==> src/rtl/seq_parser_pkg.sv <==
// Shared types, header byte-lane helpers and flag positions for the multi-stream sequence parser.
package seq_parser_pkg;

  localparam int unsigned MAX_PAYLOAD = 37;
  localparam int unsigned SEQ_W       = 32;
  localparam int unsigned HDR_BYTES   = 8;
  localparam int unsigned BEAT_BYTES  = 4;
  localparam int unsigned PAYLOAD_W   = MAX_PAYLOAD * 8;
  localparam int unsigned LEN_W       = $clog2(MAX_PAYLOAD + 1);

  // Byte lane 0 is the first byte on the wire and sits at dataIn[31:24].
  localparam int unsigned LANE_LEN_LO = 0;
  localparam int unsigned LANE_LEN_HI = 1;
  localparam int unsigned LANE_SID_LO = 2;
  localparam int unsigned LANE_SID_HI = 3;

  localparam int unsigned FLAG_LOST       = 0;
  localparam int unsigned FLAG_LATE       = 1;
  localparam int unsigned FLAG_BADLEN     = 2;
  localparam int unsigned FLAG_BADSTREAM  = 3;

  typedef enum logic [1:0] {IDLE, HDR1, DATA} rx_state_e;

  typedef struct packed {
    logic [PAYLOAD_W-1:0] payload;
    logic [LEN_W-1:0]     len;
    logic [15:0]          stream;
    logic [SEQ_W-1:0]     gap;
    logic [3:0]           flags;
  } pkt_entry_t;

  function automatic logic [7:0] laneByte(input logic [31:0] d, input int unsigned lane);
    return d[31 - 8*lane -: 8];
  endfunction

  function automatic logic [15:0] hdrLen(input logic [31:0] d);
    return {laneByte(d, LANE_LEN_HI), laneByte(d, LANE_LEN_LO)};
  endfunction

  function automatic logic [15:0] hdrStream(input logic [31:0] d);
    return {laneByte(d, LANE_SID_HI), laneByte(d, LANE_SID_LO)};
  endfunction

  // Sequence number is little-endian across the four lanes of header word 1.
  function automatic logic [SEQ_W-1:0] hdrSeq(input logic [31:0] d);
    return SEQ_W'({laneByte(d, 3), laneByte(d, 2), laneByte(d, 1), laneByte(d, 0)});
  endfunction

endpackage

==> src/rtl/pkt_fifo.sv <==
// Synchronous FIFO of parsed packet entries; an extra pointer bit separates full from empty.
module pkt_fifo
  import seq_parser_pkg::*;
#(
  parameter int unsigned DEPTH = 4
) (
  input  logic       clk,
  input  logic       reset,
  input  logic       push,
  input  pkt_entry_t pushData,
  input  logic       pop,
  output pkt_entry_t popData,
  output logic       full,
  output logic       empty
);

  localparam int unsigned AW = $clog2(DEPTH);

  pkt_entry_t    mem [DEPTH];
  logic [AW:0]   wrPtr;
  logic [AW:0]   rdPtr;
  logic          doPush;
  logic          doPop;

  assign empty  = (wrPtr == rdPtr);
  assign full   = (wrPtr[AW] != rdPtr[AW]) && (wrPtr[AW-1:0] == rdPtr[AW-1:0]);
  assign doPush = push && !full;
  assign doPop  = pop && !empty;
  assign popData = mem[rdPtr[AW-1:0]];

  always_ff @(posedge clk or posedge reset) begin
    if (reset) begin
      wrPtr <= '0;
      rdPtr <= '0;
    end else begin
      if (doPush) wrPtr <= wrPtr + (AW+1)'(1);
      if (doPop)  rdPtr <= rdPtr + (AW+1)'(1);
    end
  end

  // Storage needs no reset: the head is only observed while non-empty.
  always_ff @(posedge clk) begin
    if (doPush) mem[wrPtr[AW-1:0]] <= pushData;
  end

endmodule

==> src/rtl/seq_parser_mc.sv <==
// Multi-stream sequence parser: strips the 8-byte header, classifies each packet against a
// per-stream next-expected sequence table and queues the result in an output FIFO.
module seq_parser_mc
  import seq_parser_pkg::*;
#(
  parameter int unsigned NUM_STREAMS = 32,
  parameter int unsigned DEPTH       = 4,
  parameter bit          DROP_BAD    = 1'b0
) (
  input  logic                 clk,
  input  logic                 reset,
  input  logic [31:0]          dataIn,
  input  logic                 dataIn_val,
  output logic                 dataIn_ready,
  input  logic                 dataIN_last,
  output logic [PAYLOAD_W-1:0] dataOut,
  output logic [LEN_W-1:0]     dataOut_len,
  output logic [15:0]          dataOut_stream,
  output logic [SEQ_W-1:0]     dataOut_gap,
  output logic [3:0]           dataOut_flags,
  output logic                 dataOut_val,
  input  logic                 dataOut_ready,
  output logic [15:0]          runtCount
);

  localparam int unsigned IDX_W         = $clog2(NUM_STREAMS);
  localparam logic [15:0] NUM_STREAMS_L = 16'(NUM_STREAMS);
  localparam logic [15:0] MIN_LEN       = 16'(HDR_BYTES + 1);
  localparam logic [15:0] MAX_LEN       = 16'(MAX_PAYLOAD + HDR_BYTES);

  rx_state_e            state;
  logic [15:0]          hdrLenQ;
  logic [15:0]          streamId;
  logic [SEQ_W-1:0]     seqNum;
  logic [15:0]          bytesLeft;
  logic [7:0]           byteIdx;
  logic [PAYLOAD_W-1:0] payload;
  logic                 lenBad;
  logic [SEQ_W-1:0]     seqTable [NUM_STREAMS];

  logic                 beatAcc;
  logic [15:0]          lenIn;
  logic [PAYLOAD_W-1:0] payloadNext;
  logic                 lastBad;
  logic                 badStream;
  logic [SEQ_W-1:0]     gap;
  logic                 late;
  logic                 lost;
  logic                 push;
  logic                 fifoFull;
  logic                 fifoEmpty;
  pkt_entry_t           pushEntry;
  pkt_entry_t           headEntry;

  assign dataIn_ready = !fifoFull && !reset;
  assign beatAcc      = dataIn_val && dataIn_ready;
  assign lenIn        = hdrLen(dataIn);

  // Entry assembly for the beat currently on the bus (only pushed on a DATA last beat).
  always_comb begin
    payloadNext = payload;
    for (int j = 0; j < int'(BEAT_BYTES); j++) begin
      if ((32'(byteIdx) + 32'(j)) < MAX_PAYLOAD &&
          (!dataIN_last || 32'(j) < 32'(bytesLeft)))
        payloadNext[(PAYLOAD_W - 8) - 8*(32'(byteIdx) + 32'(j)) +: 8] = laneByte(dataIn, 32'(j));
    end
    lastBad   = lenBad || (bytesLeft == 16'd0) || (bytesLeft > 16'(BEAT_BYTES));
    badStream = (streamId >= NUM_STREAMS_L);
    gap       = badStream ? '0 : (seqNum - seqTable[streamId[IDX_W-1:0]]);
    late      = gap[SEQ_W-1];
    lost      = (gap != '0) && !gap[SEQ_W-1];

    pushEntry.payload = lastBad ? '1 : payloadNext;
    pushEntry.len     = lastBad ? LEN_W'(MAX_PAYLOAD) : LEN_W'(hdrLenQ - 16'(HDR_BYTES));
    pushEntry.stream  = streamId;
    pushEntry.gap     = gap;
    pushEntry.flags   = '0;
    pushEntry.flags[FLAG_LOST]      = lost;
    pushEntry.flags[FLAG_LATE]      = late;
    pushEntry.flags[FLAG_BADLEN]    = lastBad;
    pushEntry.flags[FLAG_BADSTREAM] = badStream;

    push = (state == DATA) && beatAcc && dataIN_last && !(DROP_BAD && lastBad);
  end

  always_ff @(posedge clk or posedge reset) begin
    if (reset) begin
      state     <= IDLE;
      hdrLenQ   <= '0;
      streamId  <= '0;
      seqNum    <= '0;
      bytesLeft <= '0;
      byteIdx   <= '0;
      payload   <= '0;
      lenBad    <= 1'b0;
      runtCount <= '0;
      for (int i = 0; i < int'(NUM_STREAMS); i++) seqTable[i] <= '0;
    end else if (beatAcc) begin
      case (state)
        IDLE: begin
          hdrLenQ   <= lenIn;
          streamId  <= hdrStream(dataIn);
          bytesLeft <= lenIn - 16'(HDR_BYTES);
          lenBad    <= (lenIn < MIN_LEN) || (lenIn > MAX_LEN);
          byteIdx   <= '0;
          payload   <= '0;
          if (dataIN_last) begin
            if (runtCount != 16'hFFFF) runtCount <= runtCount + 16'd1;
          end else begin
            state <= HDR1;
          end
        end
        HDR1: begin
          seqNum <= hdrSeq(dataIn);
          if (dataIN_last) begin
            if (runtCount != 16'hFFFF) runtCount <= runtCount + 16'd1;
            state <= IDLE;
          end else begin
            state <= DATA;
          end
        end
        DATA: begin
          payload <= payloadNext;
          // Index stops advancing once past the stored region; overflow beats are dropped.
          if (byteIdx < 8'(MAX_PAYLOAD)) byteIdx <= byteIdx + 8'(BEAT_BYTES);
          if (dataIN_last) begin
            state <= IDLE;
            if (!badStream && !lastBad && !late)
              seqTable[streamId[IDX_W-1:0]] <= seqNum + SEQ_W'(1);
          end else begin
            bytesLeft <= (bytesLeft > 16'(BEAT_BYTES)) ? bytesLeft - 16'(BEAT_BYTES) : '0;
          end
        end
        default: state <= IDLE;
      endcase
    end
  end

  pkt_fifo #(.DEPTH(DEPTH)) u_fifo (
    .clk      (clk),
    .reset    (reset),
    .push     (push),
    .pushData (pushEntry),
    .pop      (dataOut_ready),
    .popData  (headEntry),
    .full     (fifoFull),
    .empty    (fifoEmpty)
  );

  // Egress fields come straight from the FIFO head and read as zero when it is empty.
  always_comb begin
    dataOut_val    = !fifoEmpty;
    dataOut        = '0;
    dataOut_len    = '0;
    dataOut_stream = '0;
    dataOut_gap    = '0;
    dataOut_flags  = '0;
    if (dataOut_val) begin
      dataOut        = headEntry.payload;
      dataOut_len    = headEntry.len;
      dataOut_stream = headEntry.stream;
      dataOut_gap    = headEntry.gap;
      dataOut_flags  = headEntry.flags;
    end
  end

endmodule

==> config.mk <==
export PLATFORM = asap7
export DESIGN_NAME = seq_parser_mc
export DESIGN_NICKNAME = d
export VERILOG_FILES = /design/src/rtl/seq_parser_pkg.sv /design/src/rtl/pkt_fifo.sv /design/src/rtl/seq_parser_mc.sv
export SDC_FILE = /design/constraint.sdc
export NUM_CORES = 2
export LEC_CHECK = 0
export BUFFER_PORTS_ARGS = -buffer_cell BUFx2_ASAP7_75t_R
export CAP_MARGIN = 10
export CORE_UTILIZATION = 55
export CORNER = BC
export DETAILED_ROUTE_END_ITERATION = 10
export PLACE_DENSITY = 0.86
export SLEW_MARGIN = 20
export SYNTH_ARGS = -nofsm -noshare
export SYNTH_HDL_FRONTEND = slang
export SYNTH_SLANG_ARGS = --single-unit
export TNS_END_PERCENT = 10
==> constraint.sdc <==
# times in ps, capacitances in fF
create_clock -name clk -period 6490 [get_ports clk]
set_input_delay 0 -clock clk [delete_from_list [all_inputs] [get_ports clk]]
set_output_delay 0 -clock clk [all_outputs]
set_load 1 [all_outputs]
==> asap7_excerpts/config.mk <==
# From asap7/config.mk (excerpt)
# The design's config.mk overrides what is set with ?=.
export DONT_USE_CELLS          = *x1p*_ASAP7* *xp*_ASAP7*
export DONT_USE_CELLS          += SDF* ICG*
export IO_PLACER_H             ?= M4
export IO_PLACER_V             ?= M5
export MIN_ROUTING_LAYER       ?= M2
export MIN_CLK_ROUTING_LAYER   ?= M4
export MAX_ROUTING_LAYER       ?= M7
==> asap7_excerpts/tech.lef <==
# From asap7/lef/asap7_tech_1x_201209.lef (excerpt)
LAYER M2
  TYPE ROUTING ;
  DIRECTION HORIZONTAL ;
  WIDTH 0.018 ;
  PITCH 0.045 0.036 ;
END M2
LAYER M3
  TYPE ROUTING ;
  DIRECTION VERTICAL ;
  PITCH 0.036 ;
  WIDTH 0.018 ;
END M3
LAYER M4
  TYPE ROUTING ;
  DIRECTION HORIZONTAL ;
  PITCH 0.048 ;
  WIDTH 0.024 ;
END M4
LAYER M5
  TYPE ROUTING ;
  DIRECTION VERTICAL ;
  PITCH 0.048 ;
  WIDTH 0.024 ;
END M5
LAYER M6
  TYPE ROUTING ;
  DIRECTION HORIZONTAL ;
  PITCH 0.064 ;
  WIDTH 0.032 ;
END M6
LAYER M7
  TYPE ROUTING ;
  DIRECTION VERTICAL ;
  PITCH 0.064 ;
  WIDTH 0.032 ;
  TYPE ROUTING ;
  DIRECTION VERTICAL ;
END M7
# From asap7/lef/asap7sc7p5t_28_R_1x_220121a.lef (excerpt)
SITE asap7sc7p5t
  CLASS CORE ;
  SIZE 0.054 BY 0.270 ;
END asap7sc7p5t
==> asap7_excerpts/setRC.tcl <==
# From asap7/setRC.tcl (excerpt)
# Resistance in kohm and capacitance in fF, per um of wire. Final timing uses extracted values instead.
set_layer_rc -layer M2 -resistance 4.62311E-02 -capacitance 1.84542E-01
set_layer_rc -layer M3 -resistance 3.63251E-02 -capacitance 1.53955E-01
set_layer_rc -layer M4 -resistance 2.03083E-02 -capacitance 1.89434E-01
set_layer_rc -layer M5 -resistance 1.93005E-02 -capacitance 1.71593E-01
set_layer_rc -layer M6 -resistance 1.18619E-02 -capacitance 1.76146E-01
set_layer_rc -layer M7 -resistance 1.25311E-02 -capacitance 1.47030E-01
set_wire_rc -signal -resistance 3.23151E-02 -capacitance 1.73323E-01
set_wire_rc -clock -resistance 5.13971E-02 -capacitance 1.44549E-01
==> asap7_excerpts/cells.lib <==
/* An excerpt, not the whole library; the values are those that the flow read. Cells: for some kinds
   of gate, the type with the most instances after synthesis. It also covers part of the worst setup
   path after layout. Delay tables are given for some arcs of that path, cut to the rows and columns
   near its slews and loads. Further tables are examples, with their first few index points only.
   Units and nominal conditions, the same in each file, are given once. Other cells, attributes and
   tables are omitted. */
/* asap7/lib/NLDM/asap7sc7p5t_AO_RVT_FF_nldm_211120.lib.gz */
library (asap7sc7p5t_AO_RVT_FF_nldm_211120) {
  delay_model : table_lookup;
  capacitive_load_unit (1,ff);
  leakage_power_unit : "1pW";
  time_unit : "1ps";
  voltage_unit : "1V";
  nom_temperature : 0;
  nom_voltage : 0.77;
  operating_conditions (PVT_0P77V_0C) {
    process : 1;
    temperature : 0;
    voltage : 0.77;
  }
  lu_table_template (delay_template_7x7_x1) {
    variable_1 : input_net_transition;
    variable_2 : total_output_net_capacitance;
  }
  cell (AO21x1_ASAP7_75t_R) {
    area : 0.08748;
    pin (Y) {
      direction : output;
      function : "(A1 * A2) + (B)";
      max_capacitance : 46.08;
      timing () {
        related_pin : "A1";
        timing_sense : positive_unate;
        timing_type : combinational;
        cell_fall (delay_template_7x7_x1) {
          index_1 ("20, 40");
          index_2 ("1.44, 2.88, 5.76");
          values ( \
            "20.8265, 24.6215, 31.5558", \
            "25.0844, 28.9883, 36.0342" \
          );
        }
      }
    }
    pin (A1) {
      direction : input;
      capacitance : 0.620008;
    }
    pin (A2) {
      direction : input;
      capacitance : 0.634173;
    }
    pin (B) {
      direction : input;
      capacitance : 0.634463;
    }
  }
}
/* asap7/lib/NLDM/asap7sc7p5t_INVBUF_RVT_FF_nldm_220122.lib.gz */
library (asap7sc7p5t_INVBUF_RVT_FF_nldm_211120) {
  lu_table_template (delay_template_7x7_x1) {
    variable_1 : input_net_transition;
    variable_2 : total_output_net_capacitance;
  }
  cell (BUFx2_ASAP7_75t_R) {
    area : 0.0729;
    leakage_power () {
      value : 86.9786;
    }
    pin (Y) {
      direction : output;
      function : "A";
      max_capacitance : 92.16;
    }
    pin (A) {
      direction : input;
      capacitance : 0.577042;
    }
  }
  cell (BUFx3_ASAP7_75t_R) {
    area : 0.08748;
    pin (Y) {
      direction : output;
      function : "A";
      max_capacitance : 92.16;
      timing () {
        related_pin : "A";
        timing_sense : positive_unate;
        timing_type : combinational;
        cell_fall (delay_template_7x7_x1) {
          index_1 ("40, 80, 160");
          index_2 ("46.08, 92.16");
          values ( \
            "57.9568, 93.6266", \
            "64.9496, 100.498", \
            "74.5096, 110.114" \
          );
        }
      }
    }
    pin (A) {
      direction : input;
      capacitance : 0.693513;
    }
  }
}
/* asap7/lib/NLDM/asap7sc7p5t_OA_RVT_FF_nldm_211120.lib.gz */
library (asap7sc7p5t_OA_RVT_FF_nldm_211120) {
  lu_table_template (delay_template_7x7_x1) {
    variable_1 : input_net_transition;
    variable_2 : total_output_net_capacitance;
  }
  cell (OA21x2_ASAP7_75t_R) {
    area : 0.10206;
    leakage_power () {
      value : 118.393;
    }
    pin (Y) {
      direction : output;
      function : "(A1 * B) + (A2 * B)";
      max_capacitance : 92.16;
      timing () {
        related_pin : "A2";
        timing_sense : positive_unate;
        timing_type : combinational;
        cell_rise (delay_template_7x7_x1) {
          index_1 ("80, 160, 320");
          index_2 ("1.44, 2.88");
          values ( \
            "27.9889, 30.6304", \
            "34.1235, 36.9987", \
            "41.4966, 44.7201" \
          );
        }
      }
    }
    pin (A1) {
      direction : input;
      capacitance : 0.618357;
    }
    pin (A2) {
      direction : input;
      capacitance : 0.64849;
    }
    pin (B) {
      direction : input;
      capacitance : 0.636321;
    }
  }
}
/* asap7/lib/NLDM/asap7sc7p5t_SIMPLE_RVT_FF_nldm_211120.lib.gz */
library (asap7sc7p5t_SIMPLE_RVT_FF_nldm_250407) {
  lu_table_template (delay_template_7x7) {
    variable_1 : input_net_transition;
    variable_2 : total_output_net_capacitance;
  }
  power_lut_template (power_template_7x7) {
    variable_1 : input_transition_time;
    variable_2 : total_output_net_capacitance;
  }
  cell (AND3x1_ASAP7_75t_R) {
    area : 0.08748;
    pin (Y) {
      direction : output;
      function : "(A * B * C)";
      max_capacitance : 46.08;
      timing () {
        related_pin : "B";
        timing_sense : positive_unate;
        timing_type : combinational;
        cell_fall (delay_template_7x7) {
          index_1 ("10, 20, 40");
          index_2 ("0.72, 1.44, 2.88");
          values ( \
            "12.4947, 14.4225, 17.9346", \
            "15.1641, 17.1399, 20.6945", \
            "18.8253, 20.8739, 24.4796" \
          );
        }
      }
    }
    pin (A) {
      direction : input;
      capacitance : 0.653322;
    }
    pin (B) {
      direction : input;
      capacitance : 0.612447;
    }
    pin (C) {
      direction : input;
      capacitance : 0.645417;
    }
  }
  cell (NAND2x1_ASAP7_75t_R) {
    area : 0.08748;
    cell_leakage_power : 73.0228;
    leakage_power () {
      value : 73.0228;
    }
    pin (Y) {
      direction : output;
      function : "(!A) + (!B)";
      max_capacitance : 46.08;
      internal_power () {
        related_pin : "B";
        rise_power (power_template_7x7) {
          index_1 ("5, 10, 20");
          index_2 ("0.72, 1.44, 2.88");
          values ( \
            "0.258992, 0.283162, 0.305277", \
            "0.236216, 0.257186, 0.281577", \
            "0.228164, 0.240709, 0.257539" \
          );
        }
      }
    }
    pin (A) {
      direction : input;
      capacitance : 1.07898;
    }
    pin (B) {
      direction : input;
      capacitance : 1.08055;
    }
  }
  cell (NOR3x1_ASAP7_75t_R) {
    area : 0.16038;
    pin (Y) {
      direction : output;
      function : "(!A * !B * !C)";
      max_capacitance : 46.08;
      timing () {
        related_pin : "B";
        timing_sense : negative_unate;
        timing_type : combinational;
        cell_fall (delay_template_7x7) {
          index_1 ("10, 20, 40");
          index_2 ("1.44, 2.88");
          values ( \
            "11.6699, 15.1826", \
            "14.5672, 18.2707", \
            "18.6904, 23.5015" \
          );
        }
      }
    }
    pin (A) {
      direction : input;
      capacitance : 1.43523;
    }
    pin (B) {
      direction : input;
      capacitance : 1.39649;
    }
    pin (C) {
      direction : input;
      capacitance : 1.3572;
    }
  }
  cell (OR4x1_ASAP7_75t_R) {
    area : 0.10206;
    pin (Y) {
      direction : output;
      function : "(A) + (B) + (C) + (D)";
      max_capacitance : 46.08;
      timing () {
        related_pin : "C";
        timing_sense : positive_unate;
        timing_type : combinational;
        cell_fall (delay_template_7x7) {
          index_1 ("5, 10, 20");
          index_2 ("0.72, 1.44");
          values ( \
            "25.011, 27.8934", \
            "25.9044, 28.7735", \
            "27.6714, 30.5369" \
          );
        }
      }
    }
    pin (A) {
      direction : input;
      capacitance : 0.65693;
    }
    pin (B) {
      direction : input;
      capacitance : 0.613645;
    }
    pin (C) {
      direction : input;
      capacitance : 0.612334;
    }
    pin (D) {
      direction : input;
      capacitance : 0.630443;
    }
  }
}
/* asap7/lib/NLDM/asap7sc7p5t_SEQ_RVT_FF_nldm_220123.lib */
library (asap7sc7p5t_SEQ_RVT_FF_nldm_220123) {
  lu_table_template (delay_template_7x7) {
    variable_1 : input_net_transition;
    variable_2 : total_output_net_capacitance;
  }
  power_lut_template (passive_power_template_7x1) {
    variable_1 : input_transition_time;
  }
  cell (DFFASRHQNx1_ASAP7_75t_R) {
    area : 0.37908;
    leakage_power () {
      value : 190.671;
    }
    pin (QN) {
      direction : output;
      function : "IQN";
      max_capacitance : 46.08;
      timing () {
        related_pin : "CLK";
        timing_sense : non_unate;
        timing_type : rising_edge;
        cell_fall (delay_template_7x7) {
          index_1 ("10, 20");
          index_2 ("11.52, 23.04");
          values ( \
            "73.4601, 101.169", \
            "76.2625, 103.966" \
          );
        }
      }
    }
    pin (CLK) {
      direction : input;
      capacitance : 0.503152;
      internal_power () {
        when : "(!D * !RESETN * !SETN * !QN)";
        rise_power (passive_power_template_7x1) {
          index_1 ("5, 10, 20");
          values ( \
            "0.3345, 0.32966, 0.324972" \
          );
        }
      }
    }
    pin (D) {
      direction : input;
      capacitance : 0.623429;
    }
    pin (RESETN) {
      direction : input;
      capacitance : 0.802909;
    }
    pin (SETN) {
      direction : input;
      capacitance : 1.16446;
    }
    ff (IQN,IQNN) {
      clear : "!SETN";
      clocked_on : "CLK";
      next_state : "!D";
      preset : "!RESETN";
    }
  }
}
Use of the excerpt's cells after synthesis
Cells by type: NAND2x1 (number 2389, area 208.990 µm²); OA21x2 (number 1638, area 167.174 µm²); DFFASRHQNx1 (number 1421, area 538.673 µm²); BUFx2 (number 1382, area 100.748 µm²); OR4x1 (number 1114, area 113.695 µm²); AO21x1 (number 490, area 42.865 µm²); BUFx3 (number 209, area 18.283 µm²); AND3x1 (number 184, area 16.096 µm²); NOR3x1 (number 41, area 6.576 µm²); other types (38) (number 6460, area 925.932 µm²); all cells (number 15328, area 2139.032 µm²).

Worst setup path after layout, arc by arc
Loads are pin plus wire capacitance. Wire resistance can move a delay away from a plain table lookup.

Path type: register to register. Launch clock arrival: 102.8 ps.

Arcs: DFFASRHQNx1 (arc CLK -> QN, transitions rise -> fall, input wire delay 0.0 ps, input transition 14.0 ps, output load 21.07 fF, arc delay 95.6 ps, output arrival 198.4 ps); BUFx6f (arc A -> Y, transitions fall -> fall, input wire delay 1.8 ps, input transition 120.5 ps, output load 118.64 fF, arc delay 48.2 ps, output arrival 248.5 ps); BUFx6f (arc A -> Y, transitions fall -> fall, input wire delay 58.1 ps, input transition 207.4 ps, output load 96.93 fF, arc delay 58.6 ps, output arrival 365.2 ps); BUFx6f (arc A -> Y, transitions fall -> fall, input wire delay 42.8 ps, input transition 160.6 ps, output load 113.93 fF, arc delay 56.3 ps, output arrival 464.3 ps); NAND2x1 (arc A -> Y, transitions fall -> rise, input wire delay 71.8 ps, input transition 241.9 ps, output load 0.64 fF, arc delay 39.0 ps, output arrival 575.1 ps); AO33x2 (arc A3 -> Y, transitions rise -> rise, input wire delay 0.0 ps, input transition 38.3 ps, output load 0.87 fF, arc delay 25.8 ps, output arrival 600.9 ps); OR4x1 (arc D -> Y, transitions rise -> rise, input wire delay 0.1 ps, input transition 14.3 ps, output load 4.82 fF, arc delay 24.2 ps, output arrival 625.3 ps); NOR3x1 (arc B -> Y, transitions rise -> fall, input wire delay 2.0 ps, input transition 33.5 ps, output load 2.53 fF, arc delay 20.7 ps, output arrival 648.0 ps); OR4x1 (arc B -> Y, transitions fall -> fall, input wire delay 0.2 ps, input transition 30.0 ps, output load 3.91 fF, arc delay 39.1 ps, output arrival 687.2 ps); OR3x1 (arc C -> Y, transitions fall -> fall, input wire delay 0.4 ps, input transition 27.1 ps, output load 2.11 fF, arc delay 27.8 ps, output arrival 715.4 ps); OR4x1 (arc C -> Y, transitions fall -> fall, input wire delay 0.1 ps, input transition 16.0 ps, output load 0.85 fF, arc delay 27.4 ps, output arrival 743.0 ps); AO21x2 (arc B -> Y, transitions fall -> fall, input wire delay 0.1 ps, input transition 10.7 ps, output load 4.46 fF, arc delay 23.8 ps, output arrival 766.8 ps); AO21x1 (arc A2 -> Y, transitions fall -> fall, input wire delay 0.9 ps, input transition 16.9 ps, output load 4.20 fF, arc delay 25.2 ps, output arrival 792.9 ps); AO21x1 (arc A1 -> Y, transitions fall -> fall, input wire delay 1.2 ps, input transition 25.6 ps, output load 3.84 fF, arc delay 28.0 ps, output arrival 822.1 ps); AND3x1 (arc B -> Y, transitions fall -> fall, input wire delay 0.3 ps, input transition 23.0 ps, output load 0.73 fF, arc delay 15.7 ps, output arrival 838.2 ps); OR5x2 (arc C -> Y, transitions fall -> fall, input wire delay 0.1 ps, input transition 6.5 ps, output load 30.61 fF, arc delay 74.2 ps, output arrival 912.5 ps); BUFx3 (arc A -> Y, transitions fall -> fall, input wire delay 7.8 ps, input transition 99.2 ps, output load 59.60 fF, arc delay 49.8 ps, output arrival 970.0 ps); BUFx6f (arc A -> Y, transitions fall -> fall, input wire delay 53.1 ps, input transition 191.5 ps, output load 115.78 fF, arc delay 64.0 ps, output arrival 1087.1 ps); NOR3x2 (arc B -> Y, transitions fall -> rise, input wire delay 46.3 ps, input transition 180.3 ps, output load 51.91 fF, arc delay 105.9 ps, output arrival 1239.4 ps); OA21x2 (arc A2 -> Y, transitions rise -> rise, input wire delay 23.7 ps, input transition 220.9 ps, output load 0.73 fF, arc delay 35.4 ps, output arrival 1298.6 ps).

Arrival time: 1298.6 ps. Required time: 6576.0 ps. Setup slack: 5277.4 ps.

==> out/qor.csv <==
metric,value,unit
cp-start-kind,flop,
hpwlAfterDp,34.58,mm
synthXorXnorAreaFrac,0.6298,%
tritoncts,built,
routed_wl,58.52,mm
cts_sinks,2833,
synth_comb_area_leader,compound AO/OA/AOI/OAI gates,
crit_required,6576,ps
synthTopCellsByArea,"DFFASRHQNx1 25%, DFFHQNx1 19%, NAND2x1 9.8%",
layout-drive-gt1-share,29.49,%
drv_slew,24,
drc,0,
vias,158398,
yosysTopAreaCellShare,25.18,%
yosys_warnings,1,
rsz0062_at_grt,no,
min_path_type,in -> async,
avgSynthCellArea,0.1396,µm²
wl_per_cell,3.438,µm
die_w,64.36,µm
fin_crit,1213,ps
relSlewSlack,-14.50,%
finalSetupTns,0,ps
finClkSkew,15.49,ps
dpl_cell_area,2151,µm²
crit_type,reg -> reg,
grt_overflow_total,0,
first_global_vias,133602,
post_cts_resized,0,
netlist_area,2139,µm²
num_rows,230,
max-clock-path-buffers,4,
reg2reg_to,seqTable[992]$_DFFE_PP0P_,
max_freq,824.7,MHz
max_slew.worst_pin.slew,366.4,ps
core,3870,µm²
slowest_stage,NOR3x2,
irDropWorstVdd,0.7203,mV
seq_area_frac_synth,44.43,%
ant_nets,0,
m2Wirelength,15.83,mm
syn_to_final_growth,5.866,%
cts-root-buf,BUFx16f,
synthSimpleGateAreaFrac,21.08,%
hold_viol,0,
cpPeakStageDelay,106,ps
critPathArrivalTime,1299,ps
layout_setup_ws,5277,ps
final_nets,16249,
worstPathMaxFanout,120,
initial_core_util,55.27,%
fin_crit_sh,18.68,%
setup-violations-final,0,
cap_violations,0,
crit_top_cell,BUFx6f,
ios,409,
grtUsageTotal,16.23,%
yosys-top-cells-count,"2389 x NAND2x1, 1638 x OA21x2, 1421 x DFFASRHQNx1",
place_ws,5408,ps
diodes,0,
cp_cell_sequence,"BUFx6f, BUFx6f, BUFx6f, NAND2x1, AO33x2, OR4x1, NOR3x1, OR4x1, OR3x1, OR4x1, AO21x2, AO21x1, AO21x1, AND3x1, OR5x2, BUFx3, BUFx6f, NOR3x2, OA21x2",
ff2ff_path_depth,19,
p_per_area,1254,nW/µm²
place.gp.congestion,0.6183,
async_flop_share,50.16,%
grt_pass1_wl,83.69,mm
dp_cells,16400,
r2r_start,streamId[1]$_DFFE_PP0P_,
ys_types,47,
synth_fa_ha_area_share,0.07702,%
wl_m3,28.57,mm
violations,max-slew violations,
dieArea,4143,µm²
post-synth-top-area-cell,DFFASRHQNx1,
cts.clk_slew.worst_paths,14,ps
drt_iter0_drc,5349,
outcome,"finished, violations left",
synth_cells,15328,
grt_max_degree,164,
layout.cells.non_filler,17020,
insertion_delay,114,ps
synth_compound_area_share,26.05,%
yosys.cell_count.top_type,NAND2x1,
rrSetupSlack,5277,ps
drt_first_pass_iters,6,
portBuffers,408,
viasPerCell,9.307,
die_y,64.36,µm
ys_ff_latch,2833,
worst_setup_path_end_kind,flop,
dr_wl_m4,11.44,mm
h-tree-depth,4,
final_cell_area,2265,µm²
numCtsBuffers,148,
worst_hold_slack,7.825,ps
synthFlopType,DFFASRHQNx1,
leakagePower,1411,nW
-- routing by layer --
| metal | vias to the layer above | part of all wire, % | track usage, % |
|---|---|---|---|
| M1 | 53496 | - | - |
| M2 | 85986 | 27 | 36.08 |
| M3 | 17200 | 49 | 33.49 |
| M4 | 1603 | 20 | 5.804 |
| M5 | 92 | 4.3 | 4.074 |
| M6 | 21 | 0.19 | 0.1041 |
| M7 | - | 0.13 | 0.1581 |
-- cells in the final DEF, fill, tap and decap left out, types with 29 or more instances in the layout --
cell type | netlist | layout
XNOR2x2 | 69 | 69
OAI21x1 | 1020 | 1020
OR2x2 | 505 | 502
NAND2x1 | 2389 | 2380
BUFx24 | 0 | 137
NOR3x2 | 19 | 31
DFFHQNx1 | 1412 | 1412
NOR2x1 | 145 | 145
TIEHIx1 | 1 | 1421
OR4x1 | 1114 | 1114
AOI22x1 | 257 | 257
AOI21x1 | 131 | 131
DFFASRHQNx1 | 1421 | 1421
AND2x2 | 282 | 281
OAI22x1 | 271 | 271
BUFx6f | 6 | 62
AO32x1 | 51 | 51
AO21x1 | 490 | 490
NOR3x1 | 41 | 29
BUFx16f | 0 | 45
OA211x2 | 877 | 877
AO33x2 | 159 | 159
BUFx3 | 209 | 97
INVx1 | 1006 | 1005
BUFx2 | 1382 | 750
OA21x2 | 1638 | 1638
AND3x1 | 184 | 175
OR3x1 | 112 | 105
-- cell families (layout without fill, tap and decap cells) --
logic type                 Yosys count  after routing
AOI/OAI and AO/OA                 4920           4920
and+or+nand+nor                   4864           4864
DFF                               2833           2833
buffers and inverters             2614           2194
xor gates and xnor gates            84             84
adders and majority gates           12             12
other                                1           1421
-- how the worst max path moves through the flow --
| stage | startpoint | to |
|---|---|---|
| 2_1_floorplan | reset | byteIdx[2]$_DFFE_PP0P_ |
| 3_3_place_gp | streamId[1]$_DFFE_PP0P_ | seqTable[864]$_DFFE_PP0P_ |
| 3_5_place_dp | streamId[1]$_DFFE_PP0P_ | seqTable[864]$_DFFE_PP0P_ |
| 4_1_cts | streamId[1]$_DFFE_PP0P_ | seqTable[160]$_DFFE_PP0P_ |
| 5_1_grt | streamId[1]$_DFFE_PP0P_ | seqTable[992]$_DFFE_PP0P_ |
| 6_report | streamId[1]$_DFFE_PP0P_ | seqTable[992]$_DFFE_PP0P_ |
-- timing repair --
item,in CTS,in global routing
setup buffers,0,0
setup endpoints to repair,0,0
endpoints found under the hold margin,1402,0
hold buffers,325,0
-- through the flow --
step / power (mW) / util, %
2_1_floorplan: 1.980 / -
3_3_place_gp: 2.216 / 55.58
3_5_place_dp: 2.224 / 55.58
4_1_cts: 2.812 / 58.29
5_1_grt: 2.893 / 58.52
6_report: 2.841 / 58.52
-- critical path, delay by kind of cell (launching register included) --
family | cells | cell delay [ps]
simple gates | 9 | 374
buf+inv | 5 | 277
compound gates | 5 | 138
flops | 1 | 96
-- where the power goes --
group / switching [mW] / leakage, nW / internal (mW)
combinational: 0.806 / 963 / 0.660
sequential: 0.0535 / 368 / 0.728
clock: 0.246 / 80.1 / 0.346
-- state kept, by name (all words and copies together) (netlist names) --
name          cells
hdrLenQ           6
bytesLeft        16
runtCount        16
lenBad            1
u_fifo.mem     1412
u_fifo.wrPtr      3
u_fifo.rdPtr      3
streamId         16
seqNum           32
byteIdx           6
state             2
seqTable       1024
payload         296
-- cell type report --
| type | instances | area [µm²] |
|---|---|---|
| Fill cell | 17767 | 1605 |
| Multi-Input combinational cell | 9880 | 1027 |
| Sequential cell | 2833 | 950.4 |
| Timing Repair Buffer | 920 | 79.94 |
| Clock buffer | 214 | 74.47 |
| Tie cell | 1421 | 62.15 |
| Inverter | 1007 | 44.19 |
| Tap cell | 692 | 20.18 |
| Clock inverter | 53 | 6.619 |
Note: power is estimated with default switching activity, not from simulation.
